--- config.mk ---
export PLATFORM = ihp-sg13g2
export DESIGN_NAME = vga_frame_streamer
export DESIGN_NICKNAME = d
export VERILOG_FILES = /design/src/rtl/vga_timing_pkg.sv /design/src/rtl/vga_axis_counter.sv /design/src/rtl/vga_frame_streamer.sv
export SDC_FILE = /design/constraint.sdc
export NUM_CORES = 1
export LEC_CHECK = 0
export BUFFER_PORTS_ARGS = -buffer_cell sg13g2_buf_2
export CAP_MARGIN = 30
export CORE_ASPECT_RATIO = 1.5
export CORE_MARGIN = 22
export CORE_UTILIZATION = 54
export CTS_CLUSTER_DIAMETER = 120
export DETAILED_ROUTE_END_ITERATION = 12
export PLACE_DENSITY = 0.81
export REMOVE_ABC_BUFFERS = 1
export SLEW_MARGIN = 20
export SYNTH_ARGS = -nofsm -noshare
export SYNTH_HDL_FRONTEND = slang
export SYNTH_SLANG_ARGS = --single-unit
--- constraint.sdc ---
create_clock -name clk_i -period 1.5 [get_ports clk_i]
set_input_delay 0.15 -clock clk_i [delete_from_list [all_inputs] [get_ports clk_i]]
set_output_delay 0.15 -clock clk_i [all_outputs]
set_load 0.005 [all_outputs]
--- src/rtl/vga_timing_pkg.sv ---
// Shared VGA timing types, default 800x600@60 timing and the region decoder.
package vga_timing_pkg;

    typedef enum logic [1:0] {IDLE, RUN, DRAIN} state_e;
    typedef enum logic [1:0] {FP, SYNC, BP, ACTIVE} region_e;

    localparam int unsigned DEF_BIT_DEPTH = 8;
    localparam int unsigned DEF_CHANNELS  = 1;
    localparam int unsigned DEF_H_ACTIVE  = 800;
    localparam int unsigned DEF_H_FP      = 40;
    localparam int unsigned DEF_H_SYNC    = 128;
    localparam int unsigned DEF_H_BP      = 88;
    localparam int unsigned DEF_V_ACTIVE  = 600;
    localparam int unsigned DEF_V_FP      = 1;
    localparam int unsigned DEF_V_SYNC    = 4;
    localparam int unsigned DEF_V_BP      = 23;
    localparam int unsigned DEF_IMG_COLS  = 512;
    localparam int unsigned DEF_IMG_ROWS  = 512;

    // Axis layout is FP, SYNC, BP, then ACTIVE up to the total.
    function automatic region_e region_of(input int unsigned count, input int unsigned fp,
                                          input int unsigned sync, input int unsigned bp);
        if (count < fp)             return FP;
        if (count < fp + sync)      return SYNC;
        if (count < fp + sync + bp) return BP;
        return ACTIVE;
    endfunction

endpackage

--- src/rtl/vga_axis_counter.sv ---
// Generic wrapping counter for one raster axis; wrap_o flags the increment
// that takes the count from TOTAL-1 back to 0.
module vga_axis_counter #(
    parameter int unsigned TOTAL = 1056,
    parameter int unsigned W     = $clog2(TOTAL)
) (
    input  logic         clk_i,
    input  logic         rst_i,
    input  logic         clr_i,
    input  logic         inc_i,
    output logic [W-1:0] cnt_o,
    output logic         wrap_o
);
    localparam logic [W-1:0] LAST = W'(TOTAL - 1);

    logic [W-1:0] cnt_q, cnt_d;

    assign wrap_o = inc_i && (cnt_q == LAST);
    assign cnt_o  = cnt_q;

    // Next count: clear dominates, otherwise step and wrap.
    always_comb begin
        cnt_d = cnt_q;
        if (clr_i)      cnt_d = '0;
        else if (inc_i) cnt_d = wrap_o ? '0 : cnt_q + 1'b1;
    end

    // Count register.
    always_ff @(posedge clk_i) begin
        if (rst_i) cnt_q <= '0;
        else       cnt_q <= cnt_d;
    end
endmodule

--- src/rtl/vga_frame_streamer.sv ---
// VGA raster generator that pulls window pixels over valid/ready and emits
// registered HS/VS/DE/RGB, a frame-start pulse and a sticky underflow flag.
// Optional macro TEST_PATTERN_EN adds pattern_mode_i (horizontal ramp source).
module vga_frame_streamer
    import vga_timing_pkg::*;
#(
    parameter int unsigned BIT_DEPTH = DEF_BIT_DEPTH,
    parameter int unsigned CHANNELS  = DEF_CHANNELS,
    parameter int unsigned H_ACTIVE  = DEF_H_ACTIVE,
    parameter int unsigned H_FP      = DEF_H_FP,
    parameter int unsigned H_SYNC    = DEF_H_SYNC,
    parameter int unsigned H_BP      = DEF_H_BP,
    parameter int unsigned V_ACTIVE  = DEF_V_ACTIVE,
    parameter int unsigned V_FP      = DEF_V_FP,
    parameter int unsigned V_SYNC    = DEF_V_SYNC,
    parameter int unsigned V_BP      = DEF_V_BP,
    parameter int unsigned IMG_COLS  = DEF_IMG_COLS,
    parameter int unsigned IMG_ROWS  = DEF_IMG_ROWS,
    parameter int unsigned IMG_X0    = 0,
    parameter int unsigned IMG_Y0    = 0
) (
    input  logic                          clk_i,
    input  logic                          rst_i,
    input  logic                          en_i,
    input  logic [BIT_DEPTH*CHANNELS-1:0] s_pixel_i,
    input  logic                          s_valid_i,
    output logic                          s_ready_o,
    output logic                          hs_o,
    output logic                          vs_o,
    output logic                          de_o,
    output logic [BIT_DEPTH-1:0]          r_o,
    output logic [BIT_DEPTH-1:0]          g_o,
    output logic [BIT_DEPTH-1:0]          b_o,
    output logic                          frame_start_o,
    output logic                          underflow_o,
    input  logic                          underflow_clr_i
`ifdef TEST_PATTERN_EN
    ,
    input  logic                          pattern_mode_i
`endif
);
    localparam int unsigned H_BLANK = H_FP + H_SYNC + H_BP;
    localparam int unsigned V_BLANK = V_FP + V_SYNC + V_BP;
    localparam int unsigned H_TOTAL = H_BLANK + H_ACTIVE;
    localparam int unsigned V_TOTAL = V_BLANK + V_ACTIVE;
    localparam int unsigned HW      = $clog2(H_TOTAL);
    localparam int unsigned VW      = $clog2(V_TOTAL);
    localparam int unsigned WIN_X0  = H_BLANK + IMG_X0;
    localparam int unsigned WIN_Y0  = V_BLANK + IMG_Y0;

    state_e state_q, state_d;
    logic [HW-1:0] x_q;
    logic [VW-1:0] y_q;
    logic h_wrap, v_wrap, running, in_win, pat_mode;
    logic [BIT_DEPTH-1:0] s_r, s_g, s_b, pat_px;
    logic [HW-1:0] x_off;
    logic hs_q, hs_d, vs_q, vs_d, de_q, de_d, fs_q, fs_d, uf_q, uf_d;
    logic [BIT_DEPTH-1:0] r_q, r_d, g_q, g_d, b_q, b_d;

    // Counters run only outside IDLE and sit at (0,0) while idle.
    assign running = (state_q != IDLE);

    vga_axis_counter #(.TOTAL(H_TOTAL), .W(HW)) u_hcnt (
        .clk_i(clk_i), .rst_i(rst_i), .clr_i(!running), .inc_i(running),
        .cnt_o(x_q), .wrap_o(h_wrap)
    );
    vga_axis_counter #(.TOTAL(V_TOTAL), .W(VW)) u_vcnt (
        .clk_i(clk_i), .rst_i(rst_i), .clr_i(!running), .inc_i(h_wrap),
        .cnt_o(y_q), .wrap_o(v_wrap)
    );

`ifdef TEST_PATTERN_EN
    assign pat_mode = pattern_mode_i;
`else
    assign pat_mode = 1'b0;
`endif

    // Split the incoming pixel into channels; grey is replicated.
    if (CHANNELS == 3) begin : g_rgb
        assign s_r = s_pixel_i[3*BIT_DEPTH-1:2*BIT_DEPTH];
        assign s_g = s_pixel_i[2*BIT_DEPTH-1:BIT_DEPTH];
        assign s_b = s_pixel_i[BIT_DEPTH-1:0];
    end else begin : g_grey
        assign s_r = s_pixel_i[BIT_DEPTH-1:0];
        assign s_g = s_pixel_i[BIT_DEPTH-1:0];
        assign s_b = s_pixel_i[BIT_DEPTH-1:0];
    end

    assign in_win = running
                 && (32'(x_q) >= WIN_X0) && (32'(x_q) < WIN_X0 + IMG_COLS)
                 && (32'(y_q) >= WIN_Y0) && (32'(y_q) < WIN_Y0 + IMG_ROWS);
    assign s_ready_o = in_win && !pat_mode;
    assign x_off     = x_q - HW'(WIN_X0);
    assign pat_px    = BIT_DEPTH'(x_off);

    // Run/drain control: DRAIN finishes the frame unless re-enabled.
    always_comb begin
        state_d = state_q;
        unique case (state_q)
            IDLE:    if (en_i) state_d = RUN;
            RUN:     if (!en_i) state_d = DRAIN;
            DRAIN:   if (en_i) state_d = RUN;
                     else if (v_wrap) state_d = IDLE;
            default: state_d = IDLE;
        endcase
    end

    // State register.
    always_ff @(posedge clk_i) begin
        if (rst_i) state_q <= IDLE;
        else       state_q <= state_d;
    end

    // Output next-state decoded from the current counters; a missing window
    // pixel blanks to zero but keeps de high and latches underflow.
    always_comb begin
        hs_d = !(running && region_of(32'(x_q), H_FP, H_SYNC, H_BP) == SYNC);
        vs_d = !(running && region_of(32'(y_q), V_FP, V_SYNC, V_BP) == SYNC);
        de_d = in_win;
        r_d  = '0;
        g_d  = '0;
        b_d  = '0;
        if (in_win && pat_mode) begin
            r_d = pat_px; g_d = pat_px; b_d = pat_px;
        end else if (in_win && s_valid_i) begin
            r_d = s_r; g_d = s_g; b_d = s_b;
        end
        fs_d = (state_q == RUN) && (x_q == '0) && (y_q == '0);
        uf_d = uf_q;
        if (in_win && !pat_mode && !s_valid_i) uf_d = 1'b1;
        else if (underflow_clr_i)              uf_d = 1'b0;
    end

    // Registered video outputs, one clock behind the counters.
    always_ff @(posedge clk_i) begin
        if (rst_i) begin
            hs_q <= 1'b1; vs_q <= 1'b1; de_q <= 1'b0;
            r_q  <= '0;   g_q  <= '0;   b_q  <= '0;
            fs_q <= 1'b0; uf_q <= 1'b0;
        end else begin
            hs_q <= hs_d; vs_q <= vs_d; de_q <= de_d;
            r_q  <= r_d;  g_q  <= g_d;  b_q  <= b_d;
            fs_q <= fs_d; uf_q <= uf_d;
        end
    end

    assign hs_o          = hs_q;
    assign vs_o          = vs_q;
    assign de_o          = de_q;
    assign r_o           = r_q;
    assign g_o           = g_q;
    assign b_o           = b_q;
    assign frame_start_o = fs_q;
    assign underflow_o   = uf_q;
endmodule
* Yosys cells after proc, flatten, opt, wreduce, memory -nomap -nowiden
Index checks and enable logic that the tools add are counted.
** Storage, ports and cells
- Flip-flop bits (word level) :: 36
- Bits of input ports :: 13
- Output and inout port bits :: 30
** Cells by class
- Add/subtract/negate cells :: 2
- Order comparisons :: 10
- Equality and inequality tests :: 9
- Multiplexer cells :: 32
- Bitwise logic cells :: 2
- Reductions and logical operators :: 24
** Operators by type and width (number)
- $mux W2 :: 16
- $mux W1 :: 14
- $logic_and A1 B1 Y1 :: 12
- $add A11 B1 Y11 const B :: 1
- $eq A11 B11 Y1 const B :: 1
- $ge A11 B9 Y1 const B :: 1
- $logic_not A11 Y1 :: 1
- $lt A11 B10 Y1 const B :: 1
- $lt A11 B6 Y1 const B :: 1
- $lt A11 B8 Y1 const B :: 1
- $lt A11 B9 Y1 const B :: 1
- $add A10 B1 Y10 const B :: 1
- $eq A10 B10 Y1 const B :: 1
- $ge A10 B5 Y1 const B :: 1
- $logic_not A10 Y1 :: 1
- $lt A10 B1 Y1 const B :: 1
- $lt A10 B10 Y1 const B :: 1
- $lt A10 B3 Y1 const B :: 1
- $lt A10 B5 Y1 const B :: 1
- $mux W10 :: 1
- $eq A2 B1 Y1 const B :: 3
- $pmux W2 S3 :: 1
- $ne A2 B2 Y1 const B :: 2
- $reduce_bool A2 Y1 :: 2
- other kinds (8) :: 12

* Logic depth before layout (Yosys ltp)
Gate-level depths: netlist of run 1.
- Word-level depth :: 11
- Gate-level depth with buffers :: 7
- Mapped depth without buffers :: 5

* Hierarchy
From an unflattened synthesis of run 1, not the netlist that was laid out.
** Second synthesis, totals
- Cell total of the unflattened synthesis :: 193
- Area, all modules :: 3291.3 sq um
** Modules (own cells, without submodules)
- vga_frame_streamer :: times used 1, cells each 77, area an instance 1348.1 sq um, seq. area each 734.8 sq um
- vga_axis_counter (u_hcnt) :: times used 1, cells each 62, area an instance 1028.8 sq um, seq. area each 538.9 sq um
- vga_axis_counter (u_vcnt) :: times used 1, cells each 54, area an instance 914.5 sq um, seq. area each 489.9 sq um

* Least setup slack after synthesis of run 1
No wires, ideal clock.
- Path kind :: reg-to-reg
- Start :: register u_hcnt.cnt_q[0], in the netlist u_hcnt.cnt_o[0]
- End :: register u_vcnt.cnt_q[2], in the netlist u_vcnt.cnt_o[2]
- Arrival time :: 1.098 ns
- Required time :: 1.379 ns
- Setup slack :: 0.281 ns
- Cell stages (with the launch flop) :: 8
- Buffers on the path :: 2
- Period minus slack after synthesis :: 1.219 ns
- Cells stage by stage :: dfrbpq_1 > nand4_1 > or2_1 > buf_4 > or3_1 > buf_4 > or3_1 > a21oi_2
** On the way
- Word-level cells in the longest chain between the ends :: 4
** RTL lines
- start, declared :: line vga_axis_counter.sv:16 : logic [W-1:0] cnt_q, cnt_d;
- start signal, assigned :: line vga_axis_counter.sv:31 : else cnt_q <= cnt_d;
- $eq A11 B11 Y1 * :: line vga_axis_counter.sv:18 : assign wrap_o = inc_i && (cnt_q == LAST);
- $logic_and A1 B1 Y1 * :: line vga_axis_counter.sv:18
- $logic_and A1 B1 Y1 :: line vga_axis_counter.sv:18
- $mux W10 :: line vga_axis_counter.sv:25 : else if (inc_i) cnt_d = wrap_o ? '0 : cnt_q + 1'b1;
- end signal, assigned :: line vga_axis_counter.sv:31
- end, declared :: line vga_axis_counter.sv:16
Mark *: on every way between the ends. The rest lies on a longest branch, timed or not.
A chain may end at the register's enable or synchronous reset.

* Worst setup path in the final report of run 1
- Start :: register u_hcnt.cnt_q[6], in the netlist u_hcnt.cnt_o[6]
- End :: register u_vcnt.cnt_q[2], in the netlist u_vcnt.cnt_o[2]
Same word-level chain as after synthesis.

==> results.cfg, run 1 <==
[floorplanning]
rows = 25
core_um2 = 6033
ios = 43
die_h_um = 139.9
tap-cell-count = 0
dieArea_um2 = 15100
start_util = 0.5489
die_w_um = 107.9

[timing]
setup_viol = 0
fin_tns_setup_ns = 0
finalCritPeriodShare = 0.8888
worst_pin_slew_ns = 0.2582
final-hold-violation-count = 0
hold_slack_ns = 0.07476
slew_viol_final = 0
drv_fanout = 0
skew_ns = 0.006445
finalCriticalPeriod_ns = 1.333
grt_setup_unrepaired = no
relSlewSlack = 0.8970
fmax_ghz = 0.7501

[critical_path]
crit_slowest_cell = nand3_1
cpPeakStageDelay_ns = 0.27
worstPathRequired_ns = 1.59
path_common_cell = or3_1
reg2reg_depth = 5
cp_cell_sequence = nor3_1 -> nand3_1 -> or3_1 -> or3_1 -> a21oi_2
crit_end = u_vcnt.cnt_o[2]
rrSetupSlack_ns = 0.17
r2r-start = u_hcnt.cnt_o[6]
critPathLaunchType = register
endpoint_kind = register
worstSetupPathType = reg -> reg
rr_endpoint = u_vcnt.cnt_o[2]
cp_max_fo = 7
crit_start = u_hcnt.cnt_o[6]
cp.arrival_ns = 1.42

[clock_network]
cts_tree = built
cts-buffers-inserted = 9
cts_setup_buffers = 0
clock_path_buffers = 2
cts.sinks = 36
clk_pin_slew_ns = 0.04
cts_resized = 0
clk_latency_ns = 0.22
htreeDepth = 3
cts_root_buf = buf_4
cts_hold_repair.buffers = 0

[power]
ir_drop_mv = 3.840
leakagePower_nw = 147.5
finalPower_mw = 1.789
power_density_nw_per_um2 = 452.7

[synth]
yosys_warnings = 1
ys_ff_latch = 36
syn_area_um2 = 3311
ys.flop_type = dfrbpq_1
synth.avg_cell_area_um2 = 16.98
synth_top_cell_by_area = dfrbpq_1
yosysMostFrequentCell = dfrbpq_1
yosysSeqAreaShare = 0.5326
ys_types = 29
yosys-top-cells-area = dfrbpq_1 (53%), nor2_1 (5.3%), xnor2_1 (4.4%), buf_1 (3.7%), and2_1 (3.0%)
ys_top_cells_by_count = dfrbpq_1 (36), nor2_1 (24), buf_1 (17), and2_1 (11)
synth_top_area_frac = 0.5326
synth_cells = 195

[cells_and_area]
final_nets = 280
diodes = 0
drive_above_1_share = 0.1970
syn_to_final_growth_pct = 19.34

[placement]
gp_congestion = 0.4655
dp_hpwl_um = 4583
io_buffers = 42

[routing]
final_antenna_net_count = 0
wl_per_cell_um = 21.58
initialDrtViolationCount = 152
viasPerCell = 5.349
drc = 0
totalWireLength_um = 5806
via_count = 1439
drt_pass1_iterations = 4

[job]
cap_viol_max_count = 0

[status]
status = finished, final reports clean

[global_route]
grt_start_max_net_pins = 9
grt_pass1_wl_um = 8820
grt_pass1_vias = 1364
grt_usage = 0.05532
grt-ovfl-total = 0
antenna_found_initial = 0

[worst_hold_path]
min_path_type = in -> reg
[through the flow]
| step | setup slack, ns | utilization | cells | instance area, um^2 |
|---|---|---|---|---|
| after floorplan | 0.2741 | - | 208 | 3375 |
| after global placement | 0.2250 | 0.6298 | 256 | 3799 |
| after CTS | 0.1694 | 0.6550 | 269 | 3952 |
| final | 0.1668 | 0.6550 | 269 | 3952 |
| after detailed placement | 0.1967 | 0.6298 | 256 | 3799 |
| after global routing | 0.04470 | 0.6550 | 269 | 3952 |
[cell usage in the layout (no fill, tap or decap)]
cell      Yosys  routed
a21o_1        1       1
a21oi_1      10      10
a21oi_2       1       1
and2_1       11      11
and3_1        2       2
and4_1        4       4
buf_1        17       6
buf_2         1      42
buf_4         4       9
dfrbpq_1     36      36
inv_1         4       8
mux2_1        1       1
nand2_1       7       7
nand2b_1      9       9
nand3_1      10      10
nand3b_1      4       4
nand4_1       2       2
nor2_1       24      24
nor2b_1       3       3
nor3_1        4       4
nor3_2        1       1
nor4_1        8       8
o21ai_1       6       6
or2_1         5       5
or3_1         2       2
or4_1         1       1
tiehi         1      36
xnor2_1      10      10
xor2_1        6       6
[critical path: cells and delay by family, from the launching register on]
family,cells,cell delay (ns)
AND/OR/NAND/NOR,4,0.91
flip-flops,1,0.23
AO/OA/AOI/OAI,1,0.06
[power breakdown]
part	switching, mW	internal [mW]
registers	0.00327	1.29
logic	0.0262	0.0183
clock network	0.219	0.228
total	0.249	1.54
[routing by layer]
layer / vias up / global-route usage / wire, um / part of all wire
Metal2: 613 / 0.1591 / 3440 / 0.59
Metal3: 40 / 0.07166 / 2161 / 0.37
Metal1: 784 / - / - / -
Metal4: 2 / 0 / 200 / 0.034
Metal5: - / 0 / 2 / 0.00034
[how the worst min path moves through the flow]
stage	endpoint	from	slack [ns]	cells past startpoint
2_1_floorplan	underflow_o	rst_i	0.20	1
3_3_place_gp	underflow_o	underflow_o	0.29	2
5_1_grt	b_o[0]	s_pixel_i[0]	0.05	2
6_report	b_o[0]	s_pixel_i[0]	0.07	2
3_5_place_dp	underflow_o	underflow_o	0.29	2
4_1_cts	b_o[0]	s_pixel_i[0]	0.06	2
[state kept, by name, indices dropped and copies added, names as in the netlist]
name           flops
b_o                8
de_o               1
frame_start_o      1
hs_o               1
state_q            2
u_hcnt.cnt_o      11
u_vcnt.cnt_o      10
underflow_o        1
vs_o               1
[final cells by class]
class                      instances  area, um^2
clock inverter                     4       21.77
fill                             313        2081
timing repair buffer              48       424.6
sequential                        36        1764
tie                               36       261.3
multi-input combinational        132        1328
clock buffer                       9       130.6
inverter                           4       21.77
[cells by family (layout without fill, tap and decap cells)]
| family | Yosys count | in the layout | synth area share |
|---|---|---|---|
| other | 1 | 36 | 0.002192 |
| flip-flops | 36 | 36 | 0.5326 |
| buffers and inverters | 26 | 65 | 0.06411 |
| XOR/XNOR | 16 | 16 | 0.07014 |
| AND/OR/NAND/NOR | 97 | 97 | 0.2734 |
| AO/OA/AOI/OAI | 18 | 18 | 0.05205 |
| multiplexers | 1 | 1 | 0.005479 |
Power figures use the tool's default switching activity.
==> run 2: changes to the inputs <==
--- a/config.mk
+++ b/config.mk
@@ -5,6 +5,7 @@
 export SDC_FILE = /design/constraint.sdc
 export NUM_CORES = 1
 export LEC_CHECK = 0
+export ABC_AREA = 1
 export BUFFER_PORTS_ARGS = -buffer_cell sg13g2_buf_2
 export CAP_MARGIN = 30
 export CORE_ASPECT_RATIO = 1.5
==> results.cfg, run 2 <==
[timing]
setup_slack_ns = 0.1624
fmax_ghz = 0.7476
hold_slack_ns = 0.05256
fin_tns_setup_ns = 0
setup_viol = 0
final-hold-violation-count = 0
skew_ns = 0.002995
relSlewSlack = 0.9090
finalCriticalPeriod_ns = 1.338
finalCritPeriodShare = 0.8918
worst_pin_slew_ns = 0.2283
slew_viol_final = 0
drv_fanout = 0

[routing]
totalWireLength_um = 5303
wl_per_cell_um = 18.61
drt_pass1_iterations = 4
metal3_length_um = 2440
final_antenna_net_count = 0
metal4_length_um = 41
drc = 0
via_count = 1392
wl_metal2_um = 2821
initialDrtViolationCount = 46
viasPerCell = 4.884

[synth]
ys.flop_type = dfrbpq_1
yosysSeqAreaShare = 0.5589
synth_top_cell_by_area = dfrbpq_1
synthMuxAreaShare = 0
ys_ff_latch = 36
yosys-top-cells-area = dfrbpq_1 (56%), nor2_1 (7.8%), nor3_1 (7.5%), inv_1 (6.0%), nand2_1 (4.1%)
synth_comb_area_leader = simple AND/OR/NAND/NOR gates
synth.avg_cell_area_um2 = 15.17
syn_area_um2 = 3155
synth_compound_area_frac = 0.02128
yosysMostFrequentCell = dfrbpq_1
synth_top_area_frac = 0.5589
yosys.area_share.simple = 0.3065
synth_cells = 208
synth_xor_area_frac = 0.01380
yosys_warnings = 1
ys_top_cells_by_count = dfrbpq_1 (36), inv_1 (35), nor2_1 (34), nor3_1 (26), nand2_1 (18)
ys_types = 25

[critical_path]
worstPathRequired_ns = 1.35
cp_cell_sequence = inv_1 -> nand4_1 -> nor2b_1 -> xnor2_1 -> nand2_2 -> buf_4 -> inv_1 -> buf_2
path_common_cell = inv_1
critPathLaunchType = register
path_buf_inv = 4
crit_slowest_cell = dfrbpq_1
worstSetupPathType = reg -> out
cp_max_fo = 8
cp_top_family = simple AND/OR/NAND/NOR gates
cpPeakStageDelay_ns = 0.17
cp.arrival_ns = 1.19
endpoint_kind = output port

[cells_and_area]
fill_cells = 277
final_nets = 296
largest_reg_flops = 11
layout_common_cells = buf_2 (42), inv_1 (39), dfrbpq_1 (36), tiehi (36), nor2_1 (34)
layout_commonest_cell = buf_2
syn_to_final_growth_pct = 22.20
diodes = 0
drive_above_1_share = 0.2140
finish.utilization = 0.6864

[placement]
io_buffers = 42
pre_cts_slack_ns = 0.1982
dp_hpwl_um = 4381
gp_congestion = 0.5567

[worst_hold_path]
min_path_type = in -> reg

[floorplanning]
start_util = 0.5617
ios = 43
dieArea_um2 = 14640
core_um2 = 5617
die_h_um = 137.6
rows = 24
die_w_um = 106.4
tap-cell-count = 0

[clock_network]
clk_latency_ns = 0.23
htreeDepth = 3
cts_hold_repair.buffers = 0
cts-buffers-inserted = 9
cts_root_buf = buf_4
clk_pin_slew_ns = 0.04
cts.sinks = 36
cts_tree = built
clock_path_buffers = 2

[global_route]
antenna_found_initial = 0
grt_pass1_vias = 1425
grt_usage = 0.05350
grt-ovfl-total = 0
grt_start_max_net_pins = 9
grt_pass1_wl_um = 8287

[job]
cap_viol_max_count = 0

[power]
ir_drop_mv = 3.406
power_density_nw_per_um2 = 464.0
finalPower_mw = 1.789
leakagePower_nw = 127.1

[status]
status = finished, final reports clean
## run 2: path summary, 6_finish.rpt
kind / slack, ns / endpoint / cells past startpoint / start
max: 0.16 / s_ready_o / 8 / u_vcnt.cnt_o[7]
min: 0.05 / state_q[1] / 2 / en_i
min reg2reg: 0.30 / u_hcnt.cnt_o[0] / 1 / u_hcnt.cnt_o[0]
max reg2reg: 0.18 / u_vcnt.cnt_o[9] / 7 / u_hcnt.cnt_o[2]
## run 2: layout make-up
type | instances | area (um^2) | area share
Clock buffer | 9 | 130.6 | 0.03388
Clock inverter | 4 | 21.77 | 0.005647
Inverter | 35 | 190.5 | 0.04941
Multi-Input combinational cell | 120 | 1078 | 0.2795
Sequential cell | 36 | 1764 | 0.4574
Tie cell | 36 | 261.3 | 0.06776
Timing Repair Buffer | 45 | 410.1 | 0.1064
## run 2: where the power goes
| part | total, mW | switching, mW | internal (mW) |
|---|---|---|---|
| Clock | 0.446 | 0.219 | 0.227 |
| Sequential | 1.30 | 0.00241 | 1.29 |
| Combinational | 0.0460 | 0.0300 | 0.0159 |
## run 2: cells by family after synthesis
| group | after synthesis |
|---|---|
| other cells | 1 |
| xor+xnor | 3 |
| compound gates | 7 |
| buf+inv | 51 |
| flops | 36 |
| simple gates | 110 |
## run 2: per-stage QoR
| step | area, um^2 | instances |
|---|---|---|
| floorplan | 3293 | 227 |
| CTS | 3841 | 284 |
| finish | 3856 | 285 |
| global placement | 3689 | 271 |
| detailed placement | 3689 | 271 |
| global route | 3856 | 285 |
## run 2: repair_timing
action,CTS,global route
endpoints found under the hold margin,0,0
endpoints found under the setup margin,0,1
setup buffers,0,1
gates resized for setup,0,2
## run 2: worst register-to-register path: cells and delay by family, from the launching register on
family	cells	stage delay, ns
and+or+nand+nor	7	1.02
DFF	1	0.21
## run 2: layer usage
layer,GRT usage,part of all wire,up-vias
Metal1,-,-,796
Metal2,0.1398,0.53,584
Metal3,0.08044,0.46,12
Metal4,0,0.0077,0
Metal5,0,0,-
==> run 3: changes to the inputs <==
--- a/config.mk
+++ b/config.mk
@@ -10,10 +10,10 @@
 export CAP_MARGIN = 30
 export CORE_ASPECT_RATIO = 1.5
 export CORE_MARGIN = 22
-export CORE_UTILIZATION = 54
+export CORE_UTILIZATION = 49
 export CTS_CLUSTER_DIAMETER = 120
 export DETAILED_ROUTE_END_ITERATION = 12
-export PLACE_DENSITY = 0.81
+export PLACE_DENSITY = 0.78
 export REMOVE_ABC_BUFFERS = 1
 export SLEW_MARGIN = 20
 export SYNTH_ARGS = -nofsm -noshare
==> constraint.sdc (replaced) <==
create_clock -name clk_i -period 1.1 [get_ports clk_i]
set_input_delay 0.11 -clock clk_i [delete_from_list [all_inputs] [get_ports clk_i]]
set_output_delay 0.11 -clock clk_i [all_outputs]
set_load 0.005 [all_outputs]
==> results.cfg, run 3 (synthesis gave the netlist of run 2 again) <==
[critical_path]
cp.arrival_ns = 1.34
rr_endpoint = underflow_o
cpPeakStageDelay_ns = 0.19
worstSetupPathType = reg -> reg
cp_top_family = simple AND/OR/NAND/NOR gates
r2r-start = u_vcnt.cnt_o[8]
critPathLaunchType = register
crit_slowest_cell = dfrbpq_2
cp_max_fo = 3
endpoint_kind = register
worstPathRequired_ns = 1.20
path_common_cell = buf_1
reg2reg_depth = 11
path_buf_inv = 4
rrSetupSlack_ns = -0.13
cp_cell_sequence = inv_2 -> nand4_1 -> nor2b_1 -> xnor2_1 -> nand2_2 -> buf_1 -> buf_1 -> buf_8 -> nor2_2 -> nand2b_1 -> nand2_1

[status]
status = complete, but fails checks
violations = setup timing

[clock_network]
htreeDepth = 3
cts_tree = built
clk_pin_slew_ns = 0.04
cts.sinks = 36
cts_hold_repair.buffers = 0
cts-buffers-inserted = 9
clk_latency_ns = 0.22
cts_root_buf = buf_4
clock_path_buffers = 2

[floorplanning]
core_um2 = 6169
ios = 43
die_w_um = 109.5
tap-cell-count = 0
rows = 25
start_util = 0.5115
dieArea_um2 = 15580
die_h_um = 142.3

[cells_and_area]
final_nets = 346
drive_above_1_share = 0.3493
layout_common_cells = buf_2 (45), buf_1 (44), tiehi (36)
layout_commonest_cell = buf_2
multiInputGateArea_um2 = 1301
syn_to_final_growth_pct = 44.34
diodes = 0
largest_reg_flops = 11
fill_cells = 265
seqCellArea_um2 = 1767

[timing]
relSlewSlack = 0.8510
finalCritPeriodShare = 1.121
slew_viol_final = 0
setup_viol = 20
fmax_ghz = 0.8113
worst_pin_slew_ns = 0.3737
drv_fanout = 0
grt_setup_unrepaired = yes
final-hold-violation-count = 0
finalCriticalPeriod_ns = 1.233
skew_ns = 0.004734
setup_slack_ns = -0.1326

[global_route]
busiest_layer = Metal2
grt_usage = 0.06025
use_metal2 = 0.1679
grt_pass1_wl_um = 9972
grt_util_metal3 = 0.08459
antenna_found_initial = 0
grt_start_max_net_pins = 9
grt-ovfl-total = 0
grt_pass1_vias = 1637
globalRoutemetal4Util = 0.001279

[power]
power_density_nw_per_um2 = 542.2
ir_drop_mv = 5.091
leakagePower_nw = 131.5
finalPower_mw = 2.469

[worst_hold_path]
min_path_cells = 2
whs_endpoint = state_q[1]
min_path_type = in -> reg
worstHoldStart = en_i

[routing]
wl_metal2_um = 3784
totalWireLength_um = 6838
metal3_length_um = 2706
initialDrtViolationCount = 138
drt_pass1_iterations = 4
viasPerCell = 5.107
via_count = 1711
drc = 0
final_antenna_net_count = 0
wl_per_cell_um = 20.41
metal4_length_um = 346

[placement]
gp_congestion = 0.5893
io_buffers = 42
dp_hpwl_um = 4745
pre_cts_slack_ns = -0.03862

[job]
cap_viol_max_count = 0
run 3: cell types whose count changed in the layout (fill, tap and decap cells not counted), sizes merged:
cell,before,now
buf,54,104
run 3: repair_timing:
item                       4_1_cts  5_1_grt
setup endpoints to repair       10       29
pin swaps                        8       15
setup buffers                   16       13
resized for setup               25       41
run 3: layout make-up:
| class | count | area share |
|---|---|---|
| Clock inverter | 4 | 0.004781 |
| Inverter | 35 | 0.04661 |
| Multi-Input combinational cell | 120 | 0.2857 |
| Clock buffer | 9 | 0.02869 |
| Sequential cell | 36 | 0.3880 |
| Timing Repair Buffer | 95 | 0.1888 |
| Tie cell | 36 | 0.05737 |
run 3: through the flow:
stage / hold WS (ns) / instances / cell area, um^2 / util / setup TNS, ns
after floorplan: 0.1707 / 227 / 3293 / - / -0.01111
after global placement: 0.2555 / 297 / 3885 / 0.6297 / -0.04110
after detailed placement: 0.2554 / 297 / 3885 / 0.6297 / -0.1196
after CTS: 0.01836 / 326 / 4267 / 0.6918 / -0.5296
after global routing: 0.002570 / 335 / 4554 / 0.7382 / -3.723
final: 0.02257 / 335 / 4554 / 0.7382 / -1.054
run 3: where the power goes:
part	total [mW]	internal (mW)	switching, mW
logic	0.0890	0.0328	0.0562
clock network	0.613	0.310	0.303
registers	1.77	1.77	0.00194
total	2.47	2.11	0.361
run 3: worst register-to-register path: stages, from the launching register on:
cell and delay, ns:
dfrbpq_2 0.19, inv_2 0.03, nand4_1 0.18, nor2b_1 0.11, xnor2_1 0.12, nand2_2 0.08, buf_1 0.08, buf_1 0.08
buf_8 0.08, nor2_2 0.07, nand2b_1 0.06, nand2_1 0.04
run 3: routing by layer:
metal / part of all wire / vias up
Metal4: 0.051 / 0
Metal2: 0.55 / 773
Metal1: - / 891
Metal3: 0.40 / 47
Metal5: 0 / -
run 3: worst max path at each step:
| stage | start | to | slack (ns) | cells after the start |
|---|---|---|---|---|
| 6_report | u_vcnt.cnt_o[8] | underflow_o | -0.13 | 11 |
| 4_1_cts | u_vcnt.cnt_o[8] | s_ready_o | -0.09 | 8 |
| 2_1_floorplan | u_hcnt.cnt_o[0] | u_vcnt.cnt_o[9] | -0.01 | 7 |
| 3_5_place_dp | u_hcnt.cnt_o[9] | u_vcnt.cnt_o[7] | -0.04 | 9 |
| 3_3_place_gp | u_hcnt.cnt_o[9] | u_vcnt.cnt_o[7] | -0.02 | 9 |
| 5_1_grt | u_vcnt.cnt_o[6] | underflow_o | -0.21 | 11 |
